[src/rtl/vector_cache_pkg.sv]
`default_nettype none
// +----------------------------------------------------------------------------+
// | vector_cache_pkg                                                           |
// | Shared types for the vector cache read-data path: upstream data payload,   |
// | transaction id and read-data master buffer sizing.                         |
// | Rev 1.0 - initial read-data master buffer types                            |
// +----------------------------------------------------------------------------+
package vector_cache_pkg;

  localparam int MASTER_ID_W = 2;
  localparam int TXN_ID_W    = 6;
  localparam int DATA_W      = 32;

  typedef struct packed {
    logic [MASTER_ID_W-1:0] master_id;
    logic [TXN_ID_W-1:0]    id;
  } txnid_t;

  typedef struct packed {
    txnid_t              txnid;
    logic [DATA_W-1:0]   data;
    logic                last;
  } us_data_pld_t;

  // Default entry count of each per-master read-data buffer
  localparam int RD_DATA_BUF_DEPTH = 4;

  typedef logic [$clog2(RD_DATA_BUF_DEPTH+1)-1:0] rd_buf_cnt_t;

endpackage
`default_nettype wire

[src/rtl/vec_cache_rd_data_buf_mem.sv]
`default_nettype none
// +----------------------------------------------------------------------------+
// | vec_cache_rd_data_buf_mem                                                  |
// | DEPTH x us_data_pld_t register array, one synchronous write port and one   |
// | asynchronous read port. Contents are intentionally not reset.              |
// | Rev 1.0 - initial version                                                  |
// +----------------------------------------------------------------------------+
module vec_cache_rd_data_buf_mem
  import vector_cache_pkg::*;
#(
  parameter int DEPTH  = RD_DATA_BUF_DEPTH,
  parameter int ADDR_W = $clog2(DEPTH)
) (
  input  logic              clk,
  input  logic              we_i,
  input  logic [ADDR_W-1:0] waddr_i,
  input  us_data_pld_t      wdata_i,
  input  logic [ADDR_W-1:0] raddr_i,
  output us_data_pld_t      rdata_o
);

  us_data_pld_t mem_q [DEPTH];

  // Write the incoming beat into the addressed entry
  always_ff @(posedge clk) begin
    if (we_i) begin
      mem_q[waddr_i] <= wdata_i;
    end
  end

  assign rdata_o = mem_q[raddr_i];

endmodule
`default_nettype wire

[src/rtl/vec_cache_rd_data_master_buffer.sv]
`default_nettype none
// +----------------------------------------------------------------------------+
// | vec_cache_rd_data_master_buffer                                            |
// | Per-master read-data response FIFO behind the decode crossbar. Absorbs     |
// | routed beats, presents them with valid/ready and returns one credit per    |
// | beat handed to the master. Sticky overflow / misroute error flags.         |
// | Optional feature macro: VEC_CACHE_RD_BUF_BYPASS_EN (0-cycle empty bypass). |
// | Rev 1.0 - initial version                                                  |
// +----------------------------------------------------------------------------+
module vec_cache_rd_data_master_buffer
  import vector_cache_pkg::*;
#(
  parameter int DEPTH     = RD_DATA_BUF_DEPTH,
  parameter int MASTER_ID = 0
) (
  input  logic                         clk,
  input  logic                         rst_n,
  input  logic                         in_vld,
  input  us_data_pld_t                 in_pld,
  output logic                         out_vld,
  input  logic                         out_rdy,
  output us_data_pld_t                 out_pld,
  output logic                         credit_rtn,
  output logic [$clog2(DEPTH+1)-1:0]   free_cnt,
  output logic                         err_overflow,
  output logic                         err_misroute
);

  localparam int PTR_W = $clog2(DEPTH);
  localparam int CNT_W = $clog2(DEPTH+1);
  localparam logic [PTR_W-1:0]       c_PTR_LAST  = PTR_W'(DEPTH - 1);
  localparam logic [CNT_W-1:0]       c_DEPTH_CNT = CNT_W'(DEPTH);
  localparam logic [MASTER_ID_W-1:0] c_MASTER_ID = MASTER_ID_W'(MASTER_ID);

  logic [PTR_W-1:0] wr_ptr_q, wr_ptr_d;
  logic [PTR_W-1:0] rd_ptr_q, rd_ptr_d;
  logic [CNT_W-1:0] count_q, count_d;
  logic             err_overflow_q, err_overflow_d;
  logic             err_misroute_q, err_misroute_d;

  us_data_pld_t     w_mem_rdata;
  logic             w_empty;
  logic             w_full;
  logic             w_bypass;
  logic             w_bypass_take;
  logic             w_pop;
  logic             w_push;
  logic             w_mem_pop;

  assign w_empty = (count_q == '0);
  assign w_full  = (count_q == c_DEPTH_CNT);

`ifdef VEC_CACHE_RD_BUF_BYPASS_EN
  // Empty buffer: forward the incoming beat straight to the master
  assign w_bypass = w_empty && in_vld;
`else
  assign w_bypass = 1'b0;
`endif

  assign out_vld = !w_empty || w_bypass;
  assign out_pld = w_bypass ? in_pld : (w_empty ? '0 : w_mem_rdata);

  // A bypassed beat taken by the master in the same cycle never touches the FIFO
  assign w_pop         = out_vld && out_rdy;
  assign w_bypass_take = w_bypass && out_rdy;
  assign w_push        = in_vld && (!w_full || w_pop) && !w_bypass_take;
  assign w_mem_pop     = w_pop && !w_bypass_take;

  assign credit_rtn   = w_pop;
  assign free_cnt     = c_DEPTH_CNT - count_q;
  assign err_overflow = err_overflow_q;
  assign err_misroute = err_misroute_q;

  // Next-state for pointers (wrap after DEPTH-1), occupancy and sticky errors
  always_comb begin
    wr_ptr_d       = wr_ptr_q;
    rd_ptr_d       = rd_ptr_q;
    count_d        = count_q;
    err_overflow_d = err_overflow_q;
    err_misroute_d = err_misroute_q;

    if (w_push) begin
      wr_ptr_d = (wr_ptr_q == c_PTR_LAST) ? '0 : wr_ptr_q + 1'b1;
    end
    if (w_mem_pop) begin
      rd_ptr_d = (rd_ptr_q == c_PTR_LAST) ? '0 : rd_ptr_q + 1'b1;
    end

    case ({w_push, w_mem_pop})
      2'b10:   count_d = count_q + 1'b1;
      2'b01:   count_d = count_q - 1'b1;
      default: count_d = count_q;
    endcase

    if (in_vld && w_full && !w_pop) begin
      err_overflow_d = 1'b1;
    end
    if (in_vld && (in_pld.txnid.master_id != c_MASTER_ID)) begin
      err_misroute_d = 1'b1;
    end
  end

  // State registers; buffered beats are discarded by reset
  always_ff @(posedge clk or negedge rst_n) begin
    if (!rst_n) begin
      wr_ptr_q       <= '0;
      rd_ptr_q       <= '0;
      count_q        <= '0;
      err_overflow_q <= 1'b0;
      err_misroute_q <= 1'b0;
    end else begin
      wr_ptr_q       <= wr_ptr_d;
      rd_ptr_q       <= rd_ptr_d;
      count_q        <= count_d;
      err_overflow_q <= err_overflow_d;
      err_misroute_q <= err_misroute_d;
    end
  end

  vec_cache_rd_data_buf_mem #(
    .DEPTH  (DEPTH),
    .ADDR_W (PTR_W)
  ) u_mem (
    .clk     (clk),
    .we_i    (w_push),
    .waddr_i (wr_ptr_q),
    .wdata_i (in_pld),
    .raddr_i (rd_ptr_q),
    .rdata_o (w_mem_rdata)
  );

endmodule
`default_nettype wire

[config.mk]
export PLATFORM = asap7
export DESIGN_NAME = vec_cache_rd_data_master_buffer
export DESIGN_NICKNAME = d
export VERILOG_FILES = /design/src/rtl/vector_cache_pkg.sv /design/src/rtl/vec_cache_rd_data_buf_mem.sv /design/src/rtl/vec_cache_rd_data_master_buffer.sv
export SDC_FILE = /design/constraint.sdc
export NUM_CORES = 1
export LEC_CHECK = 0
export ABC_AREA = 1
export ABC_CLOCK_PERIOD_IN_PS = 620
export BUFFER_PORTS_ARGS = -buffer_cell BUFx2_ASAP7_75t_R
export CORE_MARGIN = 2
export CORE_UTILIZATION = 50
export CORNER = WC
export DETAILED_ROUTE_END_ITERATION = 16
export GPL_TIMING_DRIVEN = 0
export HOLD_SLACK_MARGIN = 10.0
export MAX_ROUTING_LAYER = M5
export PLACE_DENSITY = 0.79
export SYNTH_ARGS = -nofsm -noshare
export SYNTH_HDL_FRONTEND = slang
export SYNTH_SLANG_ARGS = --single-unit
[constraint.sdc]
# times in ps, capacitances in fF
create_clock -name clk -period 620 [get_ports clk]
set_input_delay 124 -clock clk [delete_from_list [all_inputs] [get_ports clk]]
set_output_delay 124 -clock clk [all_outputs]
set_load 0.5 [all_outputs]
### After elaboration in Yosys (flattened, before gate mapping)

Memory sizes are Yosys's and may differ from the RTL's.
Index checks and enable logic that the tools add are counted.
Widths: inputs -> output; s select.

| word-level totals | value |
|---|---|
| register bits | 9 |
| memories kept | 1 |
| word-level logic and storage cells | 34 |
| bits in writable memories | 164 |

Memories:

| name | depth | width | read ports | clocked after memory_dff | wr ports | RTL line | RTL |
|---|---|---|---|---|---|---|---|
| u_mem.mem_q | 4 | 41 | 1 | 0 | 1 | vec_cache_rd_data_buf_mem.sv:22 | `us_data_pld_t mem_q [DEPTH];` |

| operators by class | value |
|---|---|
| reduce and logical (&&, ||, !) cells | 12 |
| add/subtract/negate cells | 5 |
| eq/ne operators | 5 |
| muxes and demuxes | 6 |

Operators with widths:

| operator | number |
|---|---|
| $mux 41 | 1 |
| $eq 2x2->1 const B | 3 |
| $pmux 3 s2 | 1 |
| $logic_and 1x1->1 | 5 |
| $add 2x1->2 const B | 2 |
| $mux 2 | 2 |
| $reduce_bool 2->1 | 2 |
| $add 3x1->3 const B | 1 |
| $eq 3x3->1 const B | 1 |
| $logic_not 1->1 | 3 |
| $logic_not 3->1 | 1 |
| $sub 3x1->3 const B | 1 |
| $sub 3x3->3 const A | 1 |
| $eq 2x1->1 const B | 1 |
| $mux 1 | 2 |
| $logic_or 1x1->1 | 1 |

### Logic depth before layout (Yosys ltp)

Gate-level depths: netlist (run 1).

| depth | value |
|---|---|
| depth after elaboration | 7 |
| gate-level depth with buffers | 7 |
| depth with buffers taken out | 7 |

### Modules after synthesis

From an unflattened synthesis (run 1), not the netlist that was laid out.

| unflattened totals | value |
|---|---|
| cells, all modules | 1261 |
| area total of the unflattened synthesis | 153.513 um2 |

Modules (own cells, without submodules):

| module | area an instance (um2) | cells an instance | times used | seq. area each (um2) |
|---|---|---|---|---|
| vec_cache_rd_data_buf_mem | 141.995 | 1165 | 1 | 47.822 |
| vec_cache_rd_data_master_buffer | 11.518 | 96 | 1 | 3.412 |

### Worst setup path before layout (run 1)

No wires, ideal clock.

| path | value |
|---|---|
| path kind | reg-to-output |
| from | register count_q[0] |
| to | output port out_pld[10] (netlist name) |
| required time | 496.0 ps |
| setup slack | 189.0 ps |
| data arrival time | 307.0 ps |
| stages on the path, launching flop included | 5 |
| path buffers | 1 |
| path through | DFFASRHQNx1 NAND2x1 NOR2x1 BUFx2 AOI21x1 |

RTL lines:

| what | RTL line | RTL |
|---|---|---|
| from (decl) | vec_cache_rd_data_master_buffer.sv:37 | `logic [CNT_W-1:0] count_q, count_d;` |
| from (signal assigned) | vec_cache_rd_data_master_buffer.sv:114 | `count_q <= count_d;` |
| to (decl) | vec_cache_rd_data_master_buffer.sv:22 | `output us_data_pld_t out_pld,` |

==> flow_summary.yaml, run 1 <==
worst_setup_path:
  cp-end-kind: "primary output"
  setup.worst_path.class: "register to primary output"
  reg2reg_depth: 8
  crit_path_end: "out_pld[37]"
  r2r-start: "count_q[1]$_DFFE_PN0P_"
  critPathLaunch: "count_q[1]$_DFFE_PN0P_"
  crit_fanout: 10
  cp-start-kind: "register"
  r2r_slack_ps: 119
  crit_required_ps: 496
  cp.arrival_ps: 474
  reg2reg_to: "u_mem.mem_q[3][28]$_DFFE_PP_"
cts:
  cts_tree: "built"
  clock_latency_ps: 128
  cts_inserted_buffers: 17
  path_clk_slew_ps: 26
  cts_htree_levels: 4
  clockBufferDepth: 2
  cts_root_buffer: "BUFx4"
  clkSinkCount: 173
synth:
  ys_warn_count: 1
  synth_xor_xnor_area_share_pct: 0.8300
  synth_cell_types: 23
  synth_compound_area_share_pct: 33.38
  netlist_area_um2: 115.9
  ys_ff_latch: 173
  seq_area_frac_synth_pct: 44.19
  avgSynthCellArea_um2: 0.1409
  synth_comb_area_leader: "compound AO/OA/AOI/OAI gates"
  synth_fa_ha_area_share_pct: 0
  synth-simple-area-share_pct: 14.85
  synth_cells: 823
global_routing:
  grt_pass1_vias: 7259
  grt_max_degree: 17
  grt_usage_pct: 10.33
  grt_overflow: 0
  grt_pass1_wl_um: 3752
sta:
  finalSetupViolations: 0
  rsz0062_at_grt: "false"
  fin_crit_ps: 598.5
  min_period_over_period_pct: 96.53
  slew_headroom_pct: 56.17
  tns_ps: 0
  worst_pin_slew_ps: 140.3
  slew_violations: 0
  hold_violations: 0
  skew_ps: 10.61
  fmax_mhz: 1671
final_layout:
  area_growth_syn_to_layout_pct: 14.02
  n_antenna_cell: 0
  utilization_pct: 58.67
  fill_cells: 1260
  seq_area_um2: 51.23
  final_cells: 1071
  fin_nets: 993
  multi_input_area_um2: 56.99
  drive_gt1_share_pct: 22.16
detailed_routing:
  wl_per_cell_um: 2.221
  first_iter_violations: 138
  antenna_left: 0
  vias: 7754
  viasPerCell: 7.240
  drc: 0
  drt_pass1_iterations: 4
  routed_wl_um: 2379
floorplanning:
  core_um2: 225.3
  ios: 93
  die_h_um: 19.23
  row_count: 55
  die_w_um: 19.23
  die_area_um2: 369.7
  start_util_pct: 51.45
worst_hold_path:
  worstHoldPathType: "input pin to async pin"
power_and_ir_drop:
  leakagePower_uw: 1.553
  vdd_drop_max_mv: 4.181
  powerDensity_nw_per_um2: 11390
run:
  max_cap_viol_count: 0
placed_design:
  port_buffers: 90
  dp_hpwl_um: 1693
  place_inst: 1031
  place_congestion: 0.5893
status:
  status: "completed"
## power by group
part / leakage, uW / internal (uW) / switching (uW)
sequential: 0.519 / 508 / 92.1
combinational: 0.929 / 337 / 344
clock: 0.106 / 127 / 96.5
total: 1.55 / 972 / 532
## cell usage after synthesis, drive strengths merged
cell type	count	area, um^2
AND2	2	0.2333
AND3	3	0.2624
AO21	165	14.43
AOI21	42	4.899
BUF	66	7.188
DFFASRHQN	9	3.412
DFFHQN	164	47.82
INV	13	0.5978
NAND2	171	15.02
NAND3	3	0.4811
NOR2	10	0.9914
OAI21	166	19.36
OR4	1	0.1021
OR5	1	0.1312
TIEHI	1	0.04374
XOR2	6	0.9623
## flip-flops by register name, summed over array words and instances, names as in the netlist
name / count
u_mem.mem_q: 164
count_q: 3
rd_ptr_q: 2
wr_ptr_q: 2
err_misroute: 1
err_overflow: 1
## metrics by stage
step | worst slack, ps | total power, uW | hold slack [ps] | area [um^2]
detailed placement | 93.97 | 1291 | 75.08 | 126.1
global route | 0.1121 | 1565 | 11.62 | 132.2
floorplan | 189.0 | 1120 | 72.78 | 116.3
global placement | 99.93 | 1282 | 74.12 | 126.1
CTS | 2.794 | 1514 | 16.11 | 132.0
finish | 21.51 | 1506 | 17.33 | 132.2
## worst min-delay path by stage
stage                                       from                      endpoint  slack [ps]  cells past startpoint
global route                               rst_n        count_q[0]$_DFFE_PN0P_          12                      2
CTS                                        rst_n      err_overflow$_DFFE_PN0P_          16                      2
global placement     u_mem.mem_q[1][2]$_DFFE_PP_   u_mem.mem_q[1][2]$_DFFE_PP_          74                      1
finish                                     rst_n      err_overflow$_DFFE_PN0P_          17                      2
floorplan           u_mem.mem_q[1][10]$_DFFE_PP_  u_mem.mem_q[1][10]$_DFFE_PP_          73                      1
detailed placement   u_mem.mem_q[1][9]$_DFFE_PP_   u_mem.mem_q[1][9]$_DFFE_PP_          75                      1
## layout by cell type (no fill, tap or decap), types with 7 or more instances in the layout
cell | Yosys | routed
NAND2x1 | 170 | 169
OAI21x1 | 166 | 166
AO21x1 | 165 | 165
DFFHQNx1 | 164 | 164
BUFx2 | 31 | 127
AOI21x1 | 42 | 42
BUFx3 | 19 | 24
BUFx10 | 0 | 18
INVx1 | 12 | 10
DFFASRHQNx1 | 9 | 9
TIEHIx1 | 1 | 9
BUFx6f | 8 | 8
BUFx12f | 8 | 8
NOR2x1 | 8 | 7
## worst max-delay path, cell delays in order (launching register included)
cell and delay, ps:
DFFASRHQNx1 117, NAND2x2 44, NOR2x2 43, BUFx2 72, AOI21x1 33, BUFx2 35
## cell type report
cell class | instances | share of cell area (%)
Buffer | 66 | 5.470
Clock buffer | 26 | 3.618
Clock inverter | 6 | 0.4191
Inverter | 13 | 0.4742
Multi-Input combinational cell | 570 | 43.11
Sequential cell | 173 | 38.76
Tap cell | 110 | 2.426
Tie cell | 9 | 0.2978
Timing Repair Buffer | 98 | 5.426
## timing repair
action | 4_1_cts | 5_1_grt
hold endpoints to repair | 9 | 0
hold buffers | 1 | 0
gates resized for setup | 7 | 0
setup endpoints to repair | 40 | 16
setup buffers | 4 | 3
## cell families after synthesis
group / count (synthesis)
xor gates and xnor gates: 6
AOI/OAI and AO/OA: 373
and+or+nand+nor: 191
buffers and inverters: 79
other: 1
DFF: 173
## metal layers
metal	wire length [um]	GRT usage, %
M5	94	2.306
M4	219	2.815
M2	953	18.30
M7	0	-
M3	1111	15.33
M6	0	-
Note: power is estimated with default switching activity, not from simulation.
==> inputs of run 2 (changes only) <==
--- a/config.mk
+++ b/config.mk
@@ -12,7 +12,6 @@
 export CORE_UTILIZATION = 50
 export CORNER = WC
 export DETAILED_ROUTE_END_ITERATION = 16
-export GPL_TIMING_DRIVEN = 0
 export HOLD_SLACK_MARGIN = 10.0
 export MAX_ROUTING_LAYER = M5
 export PLACE_DENSITY = 0.79
==> run 2 against run 1 <==
Effect of this change: critical endpoint is now out_pld[19]; sequential power increased by 0.7%; largest cell class unchanged; global-route usage decreased by 1.0 points; worst hold slack improved by 2.8 ps; largest power group unchanged; register-to-register slack got worse by 20 ps; clock skew decreased by 2.0 ps.
==> flow_summary.yaml, run 2 (same netlist as run 1, synthesis figures left out) <==
detailed_routing:
  drc: 0
  routed_wl_um: 2154
  wl_per_cell_um: 2.097
  first_iter_violations: 133
  antenna_left: 0
  vias: 7400
  drt_pass1_iterations: 5
  viasPerCell: 7.205
worst_setup_path:
  cp-start-kind: "register"
  crit_required_ps: 496
  setup.worst_path.class: "register to primary output"
  cp.arrival_ps: 474
  crit_fanout: 41
  r2r_slack_ps: 99
  cp-end-kind: "primary output"
power_and_ir_drop:
  leakagePower_uw: 1.438
  total_power_uw: 1486
  pwr-share-clk_pct: 16.6
  seqPwrFrac_pct: 40.6
  p_int_uw: 966.7
  vdd_drop_max_mv: 3.330
  power.switching_uw: 518.2
  powerDensity_nw_per_um2: 11540
  netSwitchingFraction_pct: 34.86
  p_comb_share_pct: 42.8
sta:
  finalSetupViolations: 0
  fmax_mhz: 1673
  rsz0062_at_grt: "false"
  slew_violations: 0
  worst_pin_slew_ps: 178.2
  min_period_over_period_pct: 96.40
  skew_ps: 8.654
  tns_ps: 0
  slew_headroom_pct: 44.31
  hold_violations: 0
  fin_crit_ps: 597.7
placed_design:
  place_congestion: 0.5779
  port_buffers: 92
  dp_hpwl_um: 1452
status:
  status: "completed"
floorplanning:
  core_um2: 225.3
  row_count: 55
  start_util_pct: 51.45
  die_h_um: 19.23
  die_w_um: 19.23
  ios: 93
  die_area_um2: 369.7
cts:
  cts_inserted_buffers: 17
  cts_root_buffer: "BUFx4"
  path_clk_slew_ps: 26
  cts_tree: "built"
  clock_latency_ps: 124
  cts_htree_levels: 4
  clkSinkCount: 173
  clockBufferDepth: 2
final_layout:
  regMostFlops: "u_mem.mem_q"
  n_antenna_cell: 0
  utilization_pct: 57.15
  reg.largest.list: "u_mem.mem_q: 164 flops, count_q: 3 flops"
  drive_gt1_share_pct: 18.32
  area_growth_syn_to_layout_pct: 11.07
  largest_reg_flops: 164
  layout_common_cells: "170 x NAND2x1, 166 x OAI21x1, 165 x AO21x1, 164 x DFFHQNx1, 103 x BUFx2"
  fin_nets: 949
  layout_commonest_cell: "NAND2x1"
  fill_cells: 1193
global_routing:
  gr-usage-m2_pct: 15.80
  grt_usage_pct: 9.297
  grt_overflow: 0
  grt_pass1_wl_um: 3419
  grt_pass1_vias: 6926
  grt_busiest_layer: "M2"
  use_m3_pct: 14.02
  m4_usage_pct: 2.582
  grt_max_degree: 85
worst_hold_path:
  worstHoldPathType: "input pin to async pin"
run:
  max_cap_viol_count: 0
## run 2: cell types whose count changed in the layout (fill, tap and decap cells not counted), moves of 2 or more
cell	change
BUFx12f	-8
BUFx2	-24
CKINVDCx5p33	+2
BUFx24	+2
BUFx4f	+2
INVx6	-2
INVx5	+2
BUFx3	-21
## run 2: final timing paths
kind	startpoint	depth (start not counted)	to
min in group clk	in_vld	3	err_misroute$_DFFE_PN0P_
min	rst_n	2	count_q[0]$_DFFE_PN0P_
min reg2reg	u_mem.mem_q[3][21]$_DFFE_PP_	1	u_mem.mem_q[3][21]$_DFFE_PP_
max reg2reg	count_q[1]$_DFFE_PN0P_	8	u_mem.mem_q[1][19]$_DFFE_PP_
max in group asynchronous	rst_n	2	wr_ptr_q[1]$_DFFE_PN0P_
max	rd_ptr_q[1]$_DFFE_PN0P_	5	out_pld[19]
## run 2: stage by stage
step / worst slack [ps] / cell area, um^2 / hold slack (ps) / cells
floorplan: 189.0 / 116.3 / 72.78 / 831
global placement: 110.7 / 121.3 / 74.52 / 986
detailed placement: 103.6 / 121.3 / 75.37 / 986
CTS: 1.525 / 128.0 / 16.05 / 1019
global route: 0.2257 / 128.8 / 13.26 / 1027
finish: 22.31 / 128.8 / 20.11 / 1027
## run 2: area by class of cell
| type | instances | area [um^2] | share of cell area (%) |
|---|---|---|---|
| Sequential cell | 173 | 51.23 | 39.79 |
| Tap cell | 110 | 3.208 | 2.491 |
| Timing Repair Buffer | 119 | 9.871 | 7.665 |
| Tie cell | 9 | 0.3937 | 0.3057 |
| Inverter | 13 | 0.6853 | 0.5322 |
| Multi-Input combinational cell | 570 | 56.88 | 44.17 |
| Timing Repair inverter | 1 | 0.05832 | 0.04529 |
| Clock inverter | 7 | 1.094 | 0.8492 |
| Clock buffer | 25 | 5.351 | 4.155 |
## run 2: metal layers
metal,vias to the layer above,wire [um]
M3,305,1041
M7,-,0
M2,4089,831
M4,69,187
M6,0,0
M1,2937,-
M5,0,94
## run 2: critical path, cell delays in order, from the launching register on
cell	delay, ps
DFFASRHQNx1	106
BUFx3	92
AO21x1	52
AO21x1	40
AOI21x1	19
BUFx2	34
## run 2: repair_timing
| action | in CTS | in global routing |
|---|---|---|
| pin swaps | 0 | 1 |
| cloned | 0 | 1 |
| hold buffers | 1 | 0 |
| endpoints found under the hold margin | 9 | 0 |
| setup buffers | 0 | 7 |
| setup endpoints to repair | 42 | 42 |
| gates resized for setup | 7 | 6 |
## run 2: power groups by stage
stage | clock network [uW] | logic [uW] | registers (uW)
after floorplan | 0 | 518 | 602
after global placement | 0 | 631 | 610
after detailed placement | 0 | 638 | 613
after CTS | 249 | 638 | 603
after global routing | 257 | 681 | 612
final | 246 | 637 | 604
==> inputs of run 3 (changes only) <==
--- a/config.mk
+++ b/config.mk
@@ -15,6 +15,7 @@
 export HOLD_SLACK_MARGIN = 10.0
 export MAX_ROUTING_LAYER = M5
 export PLACE_DENSITY = 0.79
+export RECOVER_POWER = 100
 export SYNTH_ARGS = -nofsm -noshare
 export SYNTH_HDL_FRONTEND = slang
 export SYNTH_SLANG_ARGS = --single-unit
==> run 3 against run 2 <==
Effect of this change: first-iteration DRC count shrank 12%; critical path depth is the same; clock power is essentially flat; cell area shrank 0.37%; clock-buffer cell count is the same; clock skew grew 0.11 ps; combinational power is essentially flat; critical endpoint is now out_pld[12]; power is essentially flat; sequential share of layout area grew 0.15 points; highest routed layer unchanged; cell count is the same; maximum frequency shrank 0.27%; sequential cell count is the same.
==> flow_summary.yaml, run 3 (same netlist as run 1, synthesis figures left out) <==
floorplanning:
  die_w_um: 19.23
  row_count: 55
  start_util_pct: 51.45
  core_um2: 225.3
  ios: 93
  die_h_um: 19.23
  die_area_um2: 369.7
worst_setup_path:
  setup.worst_path.class: "register to primary output"
  cp-start-kind: "register"
  cp-end-kind: "primary output"
  cp_top_family: "flip-flops"
  crit_fanout: 84
  max_stage_delay_ps: 126
  reg2reg_to: "u_mem.mem_q[1][19]$_DFFE_PP_"
  r2r_slack_ps: 37
  r2r-start: "count_q[1]$_DFFE_PN0P_"
  crit_required_ps: 496
  cp_num_buf_inv: 2
  path_common_cell: "AO21x1"
  timing.critical_path.cells: "BUFx16f, AO21x1, AO21x1, AOI21x1, BUFx2"
  cp.arrival_ps: 475
  reg2reg_depth: 8
  slowest_stage: "DFFASRHQNx1"
cts:
  cts_inserted_buffers: 17
  clock_latency_ps: 125
  cts_htree_levels: 4
  cts_root_buffer: "BUFx4"
  cts_tree: "built"
  path_clk_slew_ps: 26
  clockBufferDepth: 2
  clkSinkCount: 173
final_layout:
  n_antenna_cell: 0
  fill_cells: 1200
  fin_nets: 949
  finish.instance_area_um2: 128.3
  reg.largest.list: "u_mem.mem_q: 164 flops, count_q: 3 flops"
  layout_common_cells: "171 x NAND2x1, 166 x OAI21x1, 165 x AO21x1, 164 x DFFHQNx1, 104 x BUFx2"
  drive_gt1_share_pct: 17.99
  largest_reg_flops: 164
  regMostFlops: "u_mem.mem_q"
  area_growth_syn_to_layout_pct: 10.65
  layout_commonest_cell: "NAND2x1"
detailed_routing:
  drc: 0
  drt_pass1_iterations: 7
  vias: 7350
  first_iter_violations: 117
  routed_wl_um: 2154
  wl_per_cell_um: 2.097
  viasPerCell: 7.157
  antenna_left: 0
global_routing:
  grt_pass1_vias: 6926
  grt_pass1_wl_um: 3419
  grt_overflow: 0
  grt_usage_pct: 9.297
  grt_max_degree: 85
sta:
  tns_ps: 0
  min_period_over_period_pct: 96.66
  slew_violations: 0
  finalSetupViolations: 0
  fin_crit_ps: 599.3
  fmax_mhz: 1669
  final.setup.worst_slack_ps: 20.68
  slew_headroom_pct: 3.693
  rsz0062_at_grt: "false"
  worst_pin_slew_ps: 308.2
  hold_violations: 0
  skew_ps: 8.766
placed_design:
  port_buffers: 92
  dp_slack_ps: 103.6
  place_congestion: 0.5779
  placed_area_um2: 121.3
  dp_hpwl_um: 1452
power_and_ir_drop:
  vdd_drop_max_mv: 3.335
  p_comb_share_pct: 42.8
  p_int_uw: 967.7
  power.switching_uw: 516.5
  netSwitchingFraction_pct: 34.77
  seqPwrFrac_pct: 40.6
  powerDensity_nw_per_um2: 11580
  pwr-share-clk_pct: 16.6
  leakagePower_uw: 1.422
status:
  status: "completed"
run:
  max_cap_viol_count: 0
worst_hold_path:
  worstHoldPathType: "input pin to async pin"
-- run 3: cell count changes in the layout (fill, tap and decap cells not counted) --
cell     change
BUFx6f       -4
BUFx3        +3
NOR2x1       +2
NOR2x2       -2
AND2x2       +1
AND2x4       -1
BUFx2        +1
BUFx4f       +1
BUFx5        -1
NAND2x1      +1
NAND2x2      -1
-- run 3: worst max-delay path by stage --
stage / cells after the start / slack, ps / startpoint / end
final: 5 / 21 / rd_ptr_q[0]$_DFFE_PN0P_ / out_pld[12]
after global routing: 6 / 0.2 / rd_ptr_q[0]$_DFFE_PN0P_ / out_pld[39]
after CTS: 5 / 2 / count_q[0]$_DFFE_PN0P_ / out_pld[12]
after detailed placement: 8 / 104 / out_rdy / u_mem.mem_q[1][19]$_DFFE_PP_
after global placement: 8 / 111 / out_rdy / u_mem.mem_q[1][19]$_DFFE_PP_
after floorplan: 4 / 189 / count_q[0]$_DFFE_PN0P_ / out_pld[10]
-- run 3: layout make-up --
| type | instances | area, um^2 | share of cell area [%] |
|---|---|---|---|
| multi-input cells | 570 | 56.64 | 44.15 |
| flip-flops and latches | 173 | 51.23 | 39.94 |
| repair buffers | 119 | 9.623 | 7.501 |
| clock buffers | 25 | 5.351 | 4.171 |
| well taps | 110 | 3.208 | 2.500 |
| clock inverters | 7 | 1.094 | 0.8524 |
| inverters | 13 | 0.6853 | 0.5342 |
| tie cells | 9 | 0.3937 | 0.3069 |
| repair inverters | 1 | 0.05832 | 0.04546 |
-- run 3: stage by stage --
stage / total power (uW) / instances / hold slack (ps) / utilization, %
3_3_place_gp: 1241 / 986 / 74.52 / 53.82
6_report: 1486 / 1027 / 19.15 / 56.93
3_5_place_dp: 1251 / 986 / 75.37 / 53.82
2_1_floorplan: 1120 / 831 / 72.78 / -
5_1_grt: 1549 / 1027 / 13.26 / 56.93
4_1_cts: 1491 / 1019 / 16.05 / 56.80
-- run 3: repair_timing --
item | in CTS | in global routing
hold buffers | 1 | 0
gates resized for setup | 7 | 6
pin swaps | 0 | 1
setup buffers | 0 | 7
endpoints found under the hold margin | 9 | 0
gates cloned | 0 | 1
endpoints found under the setup margin | 42 | 42
-- run 3: power by group through the flow --
stage,clock network (uW),logic [uW],registers [uW]
detailed placement,0,638,613
CTS,249,638,603
global route,257,681,611
global placement,0,631,610
floorplan,0,518,602
finish,246,636,603
-- run 3: metal layers --
metal,wire length (um),global-route usage [%]
M5,93,2.490
M3,1038,14.02
M7,0,-
M4,190,2.582
M2,832,15.80
M6,0,-
